===== src/rtl/ucsbece154b_fetch_queue.sv =====
// ucsbece154b_fetch_queue: N-lane in-order instruction fetch queue between fetch and decode.
// Ports: clk, reset (async, active-high), flush_i (mispredict flush),
//   push_cnt_i/push_pc_i/push_instr_i/push_ready_o (fetch side, all-or-nothing bundles),
//   pop_cnt_i/pop_valid_o/pop_instr_o/pop_pc_o (decode side, lane 0 oldest),
//   count_o (registered occupancy), pop_err_o (sticky over-pop flag).
// Optional macro UCSBECE154B_FETCH_QUEUE_BYPASS_EN: an empty queue forwards an
//   accepted push to the pop lanes in the same cycle.
module ucsbece154b_fetch_queue #(
  parameter int LANES = 2,
  parameter int DEPTH = 8,
  parameter int XLEN  = 32
) (
  input  logic                       clk,
  input  logic                       reset,
  input  logic                       flush_i,
  input  logic [$clog2(LANES+1)-1:0] push_cnt_i,
  input  logic [XLEN-1:0]            push_pc_i,
  input  logic [LANES*XLEN-1:0]      push_instr_i,
  output logic                       push_ready_o,
  input  logic [$clog2(LANES+1)-1:0] pop_cnt_i,
  output logic [LANES-1:0]           pop_valid_o,
  output logic [LANES*XLEN-1:0]      pop_instr_o,
  output logic [LANES*XLEN-1:0]      pop_pc_o,
  output logic [$clog2(DEPTH+1)-1:0] count_o,
  output logic                       pop_err_o
);
  localparam int PW = $clog2(DEPTH);
  localparam int CW = $clog2(DEPTH+1);
  logic [XLEN-1:0] pc_mem  [DEPTH];
  logic [XLEN-1:0] ins_mem [DEPTH];
  logic [PW-1:0] head, tail;
  logic [CW-1:0] count, avail, acc_n, eff_pop;
  logic push_acc, over;
  assign count_o = count;
  assign push_ready_o = ({1'b0, count} + (CW+1)'(LANES)) <= (CW+1)'(DEPTH);
  assign push_acc = (push_cnt_i != '0) && push_ready_o && !flush_i;
  assign acc_n = push_acc ? CW'(push_cnt_i) : '0;
`ifdef UCSBECE154B_FETCH_QUEUE_BYPASS_EN
  logic byp;
  // popped bypass slots are still written at tail; head advances past them, so they never count
  assign byp = push_acc && (count == '0);
  assign avail = byp ? acc_n : count;
`else
  assign avail = count;
`endif
  assign over = CW'(pop_cnt_i) > avail;
  assign eff_pop = over ? avail : CW'(pop_cnt_i);
  always_ff @(posedge clk or posedge reset) begin
    if (reset) begin
      head <= '0;
      tail <= '0;
      count <= '0;
      pop_err_o <= 1'b0;
    end else if (flush_i) begin
      head <= '0;
      tail <= '0;
      count <= '0;
    end else begin
      head <= head + PW'(eff_pop);
      tail <= tail + PW'(acc_n);
      count <= count + acc_n - eff_pop;
      pop_err_o <= pop_err_o | over;
    end
  end
  always_ff @(posedge clk) begin
    for (int j = 0; j < LANES; j++) begin
      if (push_acc && CW'(j) < acc_n) begin
        pc_mem[tail + PW'(j)] <= push_pc_i + XLEN'(4 * j);
        ins_mem[tail + PW'(j)] <= push_instr_i[j*XLEN +: XLEN];
      end
    end
  end
  for (genvar k = 0; k < LANES; k++) begin : g_lane
    logic [PW-1:0] idx;
    logic [XLEN-1:0] lane_pc, lane_ins;
    assign idx = head + PW'(k);
`ifdef UCSBECE154B_FETCH_QUEUE_BYPASS_EN
    assign lane_pc = byp ? push_pc_i + XLEN'(4 * k) : pc_mem[idx];
    assign lane_ins = byp ? push_instr_i[k*XLEN +: XLEN] : ins_mem[idx];
`else
    assign lane_pc = pc_mem[idx];
    assign lane_ins = ins_mem[idx];
`endif
    assign pop_valid_o[k] = CW'(k) < avail;
    assign pop_pc_o[k*XLEN +: XLEN] = pop_valid_o[k] ? lane_pc : '0;
    assign pop_instr_o[k*XLEN +: XLEN] = pop_valid_o[k] ? lane_ins : XLEN'(32'h0000_0013);
  end
endmodule


===== config.mk =====
export PLATFORM = asap7
export DESIGN_NAME = ucsbece154b_fetch_queue
export DESIGN_NICKNAME = d
export VERILOG_FILES = /design/src/rtl/ucsbece154b_fetch_queue.sv
export SDC_FILE = /design/constraint.sdc
export NUM_CORES = 1
export LEC_CHECK = 0
export ABC_AREA = 1
export BUFFER_PORTS_ARGS = -buffer_cell BUFx2_ASAP7_75t_R
export CORE_MARGIN = 1
export CORE_UTILIZATION = 40
export CORNER = TC
export DETAILED_ROUTE_END_ITERATION = 8
export PLACE_DENSITY = 0.65
export RECOVER_POWER = 25
export SLEW_MARGIN = 20
export SYNTH_ARGS = -nofsm -noshare
export SYNTH_HDL_FRONTEND = slang
export SYNTH_SLANG_ARGS = --single-unit

===== constraint.sdc =====
# times in ps, capacitances in fF
create_clock -name clk -period 340 [get_ports clk]
set_clock_uncertainty 15 [all_clocks]
set_input_delay 17 -clock clk [delete_from_list [all_inputs] [get_ports clk]]
set_output_delay 17 -clock clk [all_outputs]
set_load 0.5 [all_outputs]

## After elaboration in Yosys (flattened, before gate mapping)

Memory sizes are Yosys's and may differ from the RTL's.
Cells that the tools add are included.

| cells by class | value |
|---|---|
| add/subtract/negate cells | 8 |
| $mul | 0 |
| div/mod/pow operators | 0 |
| magnitude comparators | 6 |
| equal/unequal tests | 0 |
| shift-type cells | 0 |
| muxes and demuxes | 13 |
| bitwise gates (word level) | 1 |
| reductions and logical operators | 6 |

Operator list:

| cell | count |
|---|---|
| $mux 32 | 4 |
| $add 32x3->32 const B | 1 |
| $lt 1x4->1 const A | 2 |
| $mux 4 | 2 |
| $add 3x1->3 const B | 2 |
| $mux 3 | 2 |
| $add 4x2->5 const B | 1 |
| $le 5x4->1 const B | 1 |
| $add 4x2->4 | 1 |
| $gt 2x4->1 | 1 |
| $logic_and 1x1->1 | 4 |
| $lt 1x2->1 const A | 2 |
| $mux 1 | 4 |
| $sub 4x4->4 | 1 |
| $add 3x2->3 | 1 |
| $add 3x3->3 | 1 |
| $mux 2 | 1 |
| $reduce_bool 2->1 | 1 |
| $logic_not 1->1 | 1 |
| $or 1x1->1 | 1 |

| word-level totals | value |
|---|---|
| register bits after elaboration | 11 |
| bits in latches | 0 |
| bits in writable memories | 512 |
| bits in read-only memories | 0 |
| input bits | 103 |
| logic and storage cells | 40 |
| memories kept | 2 |

Memories:

| name | depth | width | rd ports | clocked after memory_dff | write ports | RTL line | RTL |
|---|---|---|---|---|---|---|---|
| ins_mem | 8 | 32 | 2 | 0 | 2 | 30 | `logic [XLEN-1:0] ins_mem [DEPTH];` |
| pc_mem | 8 | 32 | 2 | 0 | 2 | 29 | `logic [XLEN-1:0] pc_mem [DEPTH];` |

## Longest topological paths before layout

Gate-level depths: netlist of run 1.

| logic depth | value |
|---|---|
| depth in word-level cells | 9 |
| depth in mapped cells | 12 |
| depth with buffers taken out | 11 |

## Worst setup path before layout of run 1

Ideal clock, no wire load.

| timing path | value |
|---|---|
| path kind | register -> register |
| start | register count[2], in the netlist count_o[2] |
| end | memory pc_mem[5][5] |
| arrival | 339.2 ps |
| required time | 306.8 ps |
| setup slack | -32.5 ps |
| stages on the path, launching flop included | 12 |
| path buffers | 1 |
| clock period less this slack | 372.5 ps |
| cells stage by stage | DFFASRHQNx1 > INVx2 > AND3x4 > NOR2x2 > AND2x4 > NAND2x2 > NOR2x2 > NAND2x2 > NAND2x2 > INVx4 > BUFx3 > AO22x2 |

RTL lines:

| item | RTL line | RTL |
|---|---|---|
| start, declared | 32 | `logic [CW-1:0] count, avail, acc_n, eff_pop;` |
| start signal, assigned | 61 | `count <= count + acc_n - eff_pop;` |
| end, declared | 29 |  |

## Final worst setup path of run 1

| timing path | value |
|---|---|
| start | register head[1] |
| end | output pop_pc_o[47] |

| on the way | value |
|---|---|
| longest elaborated chain between the ends | 3 |

Ends and longest elaborated chain:

| item | RTL line | RTL |
|---|---|---|
| start, declared | 31 | `logic [PW-1:0] head, tail;` |
| start signal, assigned | 59 | `head <= head + PW'(eff_pop);` |
| $add 3x1->3 | 76 | `assign idx = head + PW'(k);` |
| $mem_v2 8x32 | n/a |  |
| $mux 32 | 85 | `assign pop_pc_o[k*XLEN +: XLEN] = pop_valid_o[k] ? lane_pc : '0;` |
| end, declared | 23 | `output logic [LANES*XLEN-1:0] pop_pc_o,` |

Every way passes these cells.

==> summary.md, run 1 <==
| Metric | Value |
|---|---|
| N_diodes | 0 |
| Synth top cells by count | 522 x INVx1, 512 x DFFHQNx1, 467 x AO21x1, 357 x BUFx2, 331 x OA21x2 |
| Power per cell area | 19,800 mW/mm² |
| Post-Syn Area | 475 µm² |
| Startpoint Class | flop |
| Die height | 36.5 µm |
| Post-synth ARST share | 2.10% |
| Seq/Total Area, Yosys | 32.3% |
| Outcome | finished, violations left |
| Post-detailed-routing wire length | 17,100 µm |
| Fin. Hold Viols | 0 |
| Num CTS Buffers | 30 |
| GPL Wtd Cong | 0.606 |
| Worst slew pin tran | 260 ps |
| Count leader, synth | INVx1 |
| Reg2reg path depth | 12 |
| Clk sinks | 523 |
| HP Class | input port to flop |
| Slew headroom | 18.8% |
| Critical Path RT | 308 ps |
| DP HPWL | 10,700 µm |
| WHS Path Cells | 8 |
| Post-route cell area | 579 µm² |
| Clock Tree Root | BUFx8 |
| Post-Place Cell Area | 513 µm² |
| Period utilisation layout | 141% |
| DRC viols | 0 |
| CP endpoint kind | output pin |
| Largest area contributor in the netlist | DFFHQNx1 |
| Final Max Tran Viols | 0 |
| Clock Latency Late Sink | 107 ps |
| Post-route setup slack | -139 ps |
| Max clock buf depth | 3 |
| Core footprint | 0.00118 mm² |
| Setup crit end | pop_pc_o[47] |
| Die area | 0.00133 mm² |
| Pre-Repair DR Iteration Count | 5 |
| Row count | 127 |
| Core Util, Final | 49.1% |
| Number of fill cells | 6,091 |
| Initial Util | 40.2% |
| # nets final | 4,817 |
| Post-Layout Cell Count | 5,049 |
| Worst Path Arrival | 447 ps |
| Main synth FF type | DFFHQNx1 |
| P_leak | 0.589 µW |
| Port bufs | 238 |
| Gate Count Post-Synth | 3,981 |
| Average wire per standard cell | 3.39 µm |
| Tmin final | 479 ps |
| Area contributors post-synth | DFFHQNx1 31%, AO21x1 8.6%, OA211x2 7.7% |
| First-pass GRT wire length | 23,300 µm |
| RR Endpoint | count_o[2]$_DFF_PP0_ |
| Layout area overhead | 22.0% |
| Overflow after GRT | 0 |
| CTS clk-pin slew, worst paths | 23 ps |
| Synth cell types | 41 |
| Number of global-route vias before repair | 38,174 |
| Syn Area/Cell | 0.119 µm² |
| Max rail drop VDD | 7590 µV |
| Unrepaired setup endpoints after global routing | true |
| WS Path Type | flop to output pin |
| Failing checks | negative setup slack |
| 1st-iter DRT viols | 1,376 |
| H-Tree Level Count | 1 |
| # setup viols final | 637 |
| Worst Path Max Fanout | 23 |
| Post-synth top area share | 31.4% |
| Fmax | 2090 MHz |
| Placed cell count | 4,508 |
| CP Launch Point | head[1]$_DFF_PP0_ |
| Min-delay src | push_pc_i[10] |
| Layout cell share with drive strength beyond 1 | 41.7% |
| Tot GR Track Use | 14.3% |
| Largest net degree at the start of global routing | 91 |
| Die boundary width | 36.5 µm |
| Routed Antenna Nets | 0 |
| Yosys warns | 1 |
| TritonCTS clock tree | done |
| Routed via count | 45,438 |
| Io pins | 239 |
| R2R Path Start | count_o[1]$_DFF_PP0_ |
| R2R Setup Slk | -50 ps |
| Vias per cell | 9.00 |
| Synthesis-stage register bit count | 523 |
| Max Cap Viol | 0 |
## registers in the layout, summed over array words and instances, names as in the netlist
register / cells
tail: 3
head: 3
count_o: 4
pop_err_o: 1
ins_mem: 256
pc_mem: 256
## layout by cell type, fill, tap and decap left out, types with 12 or more instances in the layout
cell	n
DFFHQNx1	512
AO21x1	467
NOR2x1	82
INVx1	513
OA211x2	315
AO221x1	80
AO22x1	39
BUFx6f	119
OAI21x1	81
BUFx10	12
BUFx3	299
NAND2x2	42
AOI21x1	39
NAND2x1	213
BUFx16f	37
OR3x1	177
BUFx4f	15
NOR2x2	16
XOR2x2	27
OA21x2	331
BUFx2	581
BUFx12f	53
AND2x2	33
AND3x2	16
AO22x2	12
AND3x1	89
AO32x1	303
OAI22x1	43
AOI22x1	50
NOR3x1	24
## per-stage QoR
step | setup TNS, ps | setup slack, ps | power (µW) | hold WS, ps
2_1_floorplan | -8785 | -28.8 | 7810 | 3.60
3_3_place_gp | -6294 | -34.4 | 9240 | 29.8
3_5_place_dp | -7708 | -33.5 | 9270 | 30.8
4_1_cts | -26121 | -138 | 10900 | 0.386
5_1_grt | -30859 | -152 | 11800 | 3.40
6_report | -25299 | -139 | 11500 | 3.34
## where the power goes
part	total (µW)	internal [µW]	switching, µW
Sequential	3500	3150	348
Clock	1500	807	693
Combinational	6490	3520	2980
Total	11500	7470	4020
## worst max-delay path: stages, from the launching register on
cell and delay [ps]:
DFFASRHQNx1 75, BUFx3 32, NOR2x2 18, NOR2x2 25, BUFx12f 27, BUFx12f 24
OA211x2 39, OR3x1 29, OA211x2 39, BUFx2 21
## area by class of cell
| cell class | instances | area, µm² | share of cell area (%) |
|---|---|---|---|
| Timing Repair inverter | 2 | 0.335 | 0.0579 |
| Clock inverter | 5 | 0.642 | 0.111 |
| Inverter | 541 | 24.7 | 4.27 |
| Sequential cell | 523 | 153 | 26.5 |
| Tap cell | 318 | 9.27 | 1.60 |
| Timing Repair Buffer | 1083 | 108 | 18.6 |
| Clock buffer | 48 | 12.9 | 2.24 |
| Tie cell | 11 | 0.481 | 0.0831 |
| Multi-Input combinational cell | 2518 | 270 | 46.6 |
## what timing repair did
action	in CTS	in global routing
gates resized for setup	67	259
hold buffers	405	1
gates cloned	3	32
setup buffers	3	44
hold endpoints to repair	527	3
pin swaps	13	41
setup endpoints to repair	633	648
## logic make-up after synthesis
group,after synthesis,synth area share [%]
other cells,1,0.00921
xor+xnor,29,0.980
flops,523,32.3
compound gates,1772,41.1
simple gates,713,14.0
buf+inv,939,11.4
fa+ha+maj,4,0.172
## layer usage
metal / wire (µm) / track usage, % / up-vias
M3: 8350 / 30.0 / 4755
M7: 0 / 0 / -
M6: 3 / 0 / 0
M2: 5410 / 33.1 / 24434
M5: 440 / 2.00 / 4
M4: 2890 / 3.84 / 443
M1: - / - / 15802
## worst min path at each step
stage | end | slack (ps)
floorplan | count_o[0]$_DFF_PP0_ | 4
global placement | pop_err_o$_DFFE_PP0N_ | 30
detailed placement | pop_err_o$_DFFE_PP0N_ | 31
CTS | pc_mem[7][14]$_DFFE_PP_ | 0.4
global route | ins_mem[1][30]$_DFFE_PP_ | 3
finish | pc_mem[3][10]$_DFFE_PP_ | 3
No activity file was read; power rests on OpenSTA's default activity.
==> run 2: changes to the inputs <==
--- a/config.mk
+++ b/config.mk
@@ -11,9 +11,10 @@
 export CORE_UTILIZATION = 40
 export CORNER = TC
 export DETAILED_ROUTE_END_ITERATION = 8
-export PLACE_DENSITY = 0.65
+export PLACE_DENSITY = 0.63
 export RECOVER_POWER = 25
 export SLEW_MARGIN = 20
 export SYNTH_ARGS = -nofsm -noshare
 export SYNTH_HDL_FRONTEND = slang
 export SYNTH_SLANG_ARGS = --single-unit
+export TNS_END_PERCENT = 1
==> constraint.sdc (replaced) <==
# times in ps, capacitances in fF
create_clock -name clk -period 580 [get_ports clk]
set_clock_uncertainty 15 [all_clocks]
set_input_delay 29 -clock clk [delete_from_list [all_inputs] [get_ports clk]]
set_output_delay 29 -clock clk [all_outputs]
set_load 0.5 [all_outputs]
==> run 2 against run 1 <==
Effect of this change: the flow now finishes without violations; wire length down 4.3%; critical path depth unchanged; first-iteration DRC count down 9.3%; register-to-register slack better by 68 ps; non-clock buffer count down 282; sequential share of layout area up 2.5 points; design area down 8.7%; hold slack better by 0.99 ps.
==> summary.md, run 2 (same netlist as run 1, synthesis figures left out) <==
| Metric | Value |
|---|---|
| Outcome | finished, final reports clean |
| PostCTS Resize Cnt | 0 |
| Number of fill cells | 6,238 |
| Setup TNS | 0 ps |
| Routed via count | 43,858 |
| GPL Wtd Cong | 0.584 |
| M4 WL | 2590 µm |
| NetSw | 2230 µW |
| Hold-fix buffers at CTS | 497 |
| DRC viols | 0 |
| Worst Path Arrival | 519 ps |
| Clock Tree Root | BUFx8 |
| WL M3 | 7870 µm |
| Setup crit end | pop_pc_o[46] |
| First-pass GRT wire length | 23,200 µm |
| Startpoint Class | flop |
| Max rail drop VDD | 6310 µV |
| Critical Path RT | 536 ps |
| Number of global-route vias before repair | 37,221 |
| Row count | 127 |
| Post-detailed-routing wire length | 16,400 µm |
| CP cell instances | NOR2x1, AND2x2, NOR2x1, INVx2, BUFx3, AO221x1, OA21x2, OA21x2, BUFx2 |
| Vias per cell | 9.20 |
| Tot GR Track Use | 14.2% |
| H-Tree Level Count | 1 |
| Critical Path Max Stage Delay | 86 ps |
| Port bufs | 238 |
| Largest net degree at the start of global routing | 177 |
| Core Util, Final | 44.8% |
| Overflow after GRT | 0 |
| Power per cell area | 11,800 mW/mm² |
| CP Launch Point | head[1]$_DFF_PP0_ |
| HP Class | input port to flop |
| Pre-Repair DR Iteration Count | 5 |
| RR Endpoint | pc_mem[5][26]$_DFFE_PP_ |
| Worst Path Max Fanout | 34 |
| Routed Antenna Nets | 0 |
| CP endpoint kind | output pin |
| Layout area overhead | 11.3% |
| Slew headroom | 12.0% |
| Io pins | 239 |
| Clk network pwr share | 14.3% |
| Tmin final | 563 ps |
| Worst slew pin tran | 282 ps |
| Post-CTS Setup Inserts | 0 |
| Initial Util | 40.2% |
| Period utilisation layout | 97.0% |
| Comb power frac | 52.9% |
| Slowest-stage cell, CP | DFFASRHQNx1 |
| Clk sinks | 523 |
| Average wire per standard cell | 3.43 µm |
| Fmax | 1780 MHz |
| Die area | 0.00133 mm² |
| P_leak | 0.481 µW |
| R2R Setup Slk | 18 ps |
| DP HPWL | 9020 µm |
| # setup viols final | 0 |
| Most frequent cells in the layout | 747 x BUFx2, 521 x INVx1, 512 x DFFHQNx1 |
| Max clock buf depth | 3 |
| M2 wire length | 5420 µm |
| Die height | 36.5 µm |
| Max Cap Viol | 0 |
| Num CTS Buffers | 31 |
| Layout cell share with drive strength beyond 1 | 36.4% |
| Unrepaired setup endpoints after global routing | false |
| CTS clk-pin slew, worst paths | 20 ps |
| R2R Path Start | count_o[0]$_DFF_PP0_ |
| Reg2reg path depth | 12 |
| Final Max Tran Viols | 0 |
| Fin. Hold Viols | 0 |
| Most common cell after layout, fill and taps aside | BUFx2 |
| # nets final | 4,534 |
| TritonCTS clock tree | done |
| P_int | 4010 µW |
| Seq pwr share | 32.8% |
| Sw Ratio | 35.7% |
| N_diodes | 0 |
| 1st-iter DRT viols | 1,248 |
| Core footprint | 0.00118 mm² |
| WS Path Type | flop to output pin |
| Clock Latency Late Sink | 107 ps |
| Die boundary width | 36.5 µm |
==> run 2: changes by cell type in the layout (fill, tap and decap cells not counted), moves of 11 or more <==
cell and delta:
AND3x2 -16, BUFx12f -53, BUFx4f -11, AND3x1 +17, NOR2x2 -12, NAND2x1 +31, NAND2x2 -31, BUFx3 -266
BUFx2 +166, BUFx6f -101, NOR2x1 +12
==> run 2: cell type report <==
type	instances	area, µm²	area share [%]
timing repair buffer	801	60.8	11.5
tap	318	9.27	1.75
sequential	523	153	29.0
multi-input combinational	2518	267	50.4
clock inverter	9	1.01	0.190
tie	11	0.481	0.0910
inverter	541	24.1	4.56
clock buffer	47	12.9	2.43
==> run 2: routing by layer <==
metal	share of wire (%)	track usage, %
M2	33	33.1
M3	48	29.2
M4	16	4.22
M5	2.8	2.24
M6	0.092	0.117
M7	0.018	0
==> run 2: how the worst min path moves through the flow <==
stage	from	endpoint	slack, ps	cells after the start
floorplan	reset	count_o[0]$_DFF_PP0_	16	1
global placement	pc_mem[1][30]$_DFFE_PP_	pc_mem[1][30]$_DFFE_PP_	36	1
detailed placement	pc_mem[1][30]$_DFFE_PP_	pc_mem[1][30]$_DFFE_PP_	37	1
CTS	push_pc_i[27]	pc_mem[2][27]$_DFFE_PP_	0.2	6
global route	push_instr_i[20]	ins_mem[6][20]$_DFFE_PP_	0.4	6
finish	push_instr_i[16]	ins_mem[0][16]$_DFFE_PP_	4	6
==> run 2: power groups by stage <==
| stage | logic, µW | registers, µW | clock network (µW) |
|---|---|---|---|
| floorplan | 2500 | 2060 | 0 |
| global placement | 3160 | 2090 | 0 |
| CTS | 3280 | 2050 | 889 |
| detailed placement | 3170 | 2090 | 0 |
| global route | 3440 | 2070 | 920 |
| finish | 3300 | 2050 | 893 |
==> run 2: per-stage QoR <==
step	instances	total power [µW]	area, µm²	hold WS, ps	setup WS, ps
after floorplan	3991	4560	475	15.6	208
after global routing	4768	6430	529	0.358	2.34
after global placement	4214	5250	479	36.3	79.0
final	4768	6240	529	4.33	17.3
after CTS	4767	6220	529	0.182	12.6
after detailed placement	4214	5260	479	36.8	73.0
==> run 2: critical path, delay by kind of cell (launching register included) <==
family	cells	cell delay (ps)
AO/OA/AOI/OAI	3	79
buffers and inverters	3	155
flip-flops	1	86
AND/OR/NAND/NOR	3	83
==> run 3: changes to the inputs <==
--- a/config.mk
+++ b/config.mk
@@ -11,6 +11,7 @@
 export CORE_UTILIZATION = 40
 export CORNER = TC
 export DETAILED_ROUTE_END_ITERATION = 8
+export MAX_ROUTING_LAYER = M5
 export PLACE_DENSITY = 0.63
 export RECOVER_POWER = 25
 export SLEW_MARGIN = 20
==> run 3 against run 2 <==
Effect of this change: sequential power about the same; design area rose by 0.69%; register-to-register slack lost 4 ps; clock-buffer cell count did not move.
==> summary.md, run 3 (same netlist as run 1, synthesis figures left out) <==
| Metric | Value |
|---|---|
| H-Tree Level Count | 1 |
| Vias per cell | 9.02 |
| Initial Util | 40.2% |
| Routed via count | 43,339 |
| Layout area overhead | 12.1% |
| Max clock buf depth | 3 |
| Slew headroom | 3.27% |
| Overflow after GRT | 0 |
| CTS clk-pin slew, worst paths | 21 ps |
| Clk sinks | 523 |
| Period utilisation layout | 97.7% |
| Core Util, Final | 45.1% |
| Final Max Tran Viols | 0 |
| First-pass GRT wire length | 23,000 µm |
| Most frequent cells in the layout | 782 x BUFx2, 521 x INVx1, 512 x DFFHQNx1 |
| Post-Layout Cell Count | 4,805 |
| Place WS | 77.7 ps |
| # setup viols final | 0 |
| Unrepaired setup endpoints after global routing | false |
| GPL Wtd Cong | 0.638 |
| Core footprint | 0.00118 mm² |
| Clock Tree Root | BUFx8 |
| Io pins | 239 |
| Num CTS Buffers | 31 |
| Startpoint Class | flop |
| Die boundary width | 36.5 µm |
| Die area | 0.00133 mm² |
| Highest routed layer | M5 |
| CP endpoint kind | flop |
| Worst slew pin tran | 310 ps |
| Outcome | finished, final reports clean |
| Tmin final | 566 ps |
| Tot GR Track Use | 18.3% |
| Max Cap Viol | 0 |
| WL M3 | 7840 µm |
| Pre-Repair DR Iteration Count | 5 |
| Average wire per standard cell | 3.37 µm |
| HP Class | input port to flop |
| Port bufs | 238 |
| WS Path Type | flop to flop |
| DRC viols | 0 |
| DP HPWL | 9010 µm |
| N_diodes | 0 |
| Most common cell after layout, fill and taps aside | BUFx2 |
| Worst Path Arrival | 650 ps |
| Row count | 127 |
| # nets final | 4,569 |
| Setup TNS | 0 ps |
| Post-detailed-routing wire length | 16,200 µm |
| 1st-iter DRT viols | 1,298 |
| Routed Antenna Nets | 0 |
| M2 wire length | 5490 µm |
| Placed cell count | 4,214 |
| P_leak | 0.485 µW |
| Die height | 36.5 µm |
| M4 WL | 2460 µm |
| Largest net degree at the start of global routing | 177 |
| Clock Latency Late Sink | 112 ps |
| Worst Path Max Fanout | 76 |
| Critical Path RT | 663 ps |
| Post-route setup slack | 13.6 ps |
| Number of global-route vias before repair | 37,241 |
| Total power | 6290 µW |
| Fmax | 1770 MHz |
| Layout cell share with drive strength beyond 1 | 36.9% |
| Max rail drop VDD | 5220 µV |
| Fin. Hold Viols | 0 |
| Power per cell area | 11,800 mW/mm² |
| TritonCTS clock tree | done |
| PostCTS Resize Cnt | 0 |
## run 3: cell types whose count changed in the layout (fill, tap and decap cells not counted), moves of 3 or more
cell,delta
BUFx6f,+3
BUFx2,+35
NOR2x2,+3
NOR2x1,-3
BUFx3,-5
## run 3: per-layer routing
layer,vias to the layer above,global-route usage [%]
M1,15310,-
M2,23598,32.7
M3,4066,29.2
M4,365,4.33
M5,0,1.78
M6,0,-
M7,-,-
## run 3: through the flow
| step | hold slack [ps] | instance area, µm² |
|---|---|---|
| after floorplan | 15.6 | 475 |
| after global placement | 36.6 | 480 |
| after detailed placement | 36.8 | 480 |
| after CTS | 0.0587 | 533 |
| after global routing | 1.15 | 532 |
| final | 7.03 | 532 |
## run 3: final timing paths
| kind | from | to | slack (ps) | cells after the start |
|---|---|---|---|---|
| min reg2reg | pc_mem[0][30]$_DFFE_PP_ | pc_mem[0][30]$_DFFE_PP_ | 37 | 1 |
| max in group asynchronous | reset | tail[1]$_DFF_PP0_ | 508 | 8 |
| min | push_pc_i[30] | pc_mem[1][30]$_DFFE_PP_ | 7 | 7 |
| max reg2reg | count_o[0]$_DFF_PP0_ | ins_mem[7][7]$_DFFE_PP_ | 14 | 11 |
| min in group asynchronous | reset | pop_err_o$_DFFE_PP0N_ | 11 | 8 |
| max | count_o[0]$_DFF_PP0_ | ins_mem[7][7]$_DFFE_PP_ | 14 | 11 |
## run 3: final cells by class
class                      count  area (µm²)
clock buffer                  47        13.1
tap                          318        9.27
inverter                     541        24.1
timing repair buffer         836        63.9
multi-input combinational   2518         266
sequential                   523         153
fill                        6177         647
tie                           11       0.481
clock inverter                11        1.44
## run 3: what timing repair did
action / in CTS / in global routing
hold buffers: 533 / 0
endpoints found under the hold margin: 527 / 0
setup buffers: 0 / 0
## run 3: critical path: stages (launching register included)
cell and delay, ps:
DFFASRHQNx1 73, INVx1 29, AND3x1 38, NOR2x2 17, AND2x4 26, NAND2x2 25, NOR2x2 43, BUFx2 127
AO32x1 76, BUFx2 21, AO21x1 21, BUFx2 20
## run 3: power breakdown
part           switching [µW]  internal [µW]
sequential                202           1850
clock                     423            488
combinational            1610           1720
total                    2240           4050
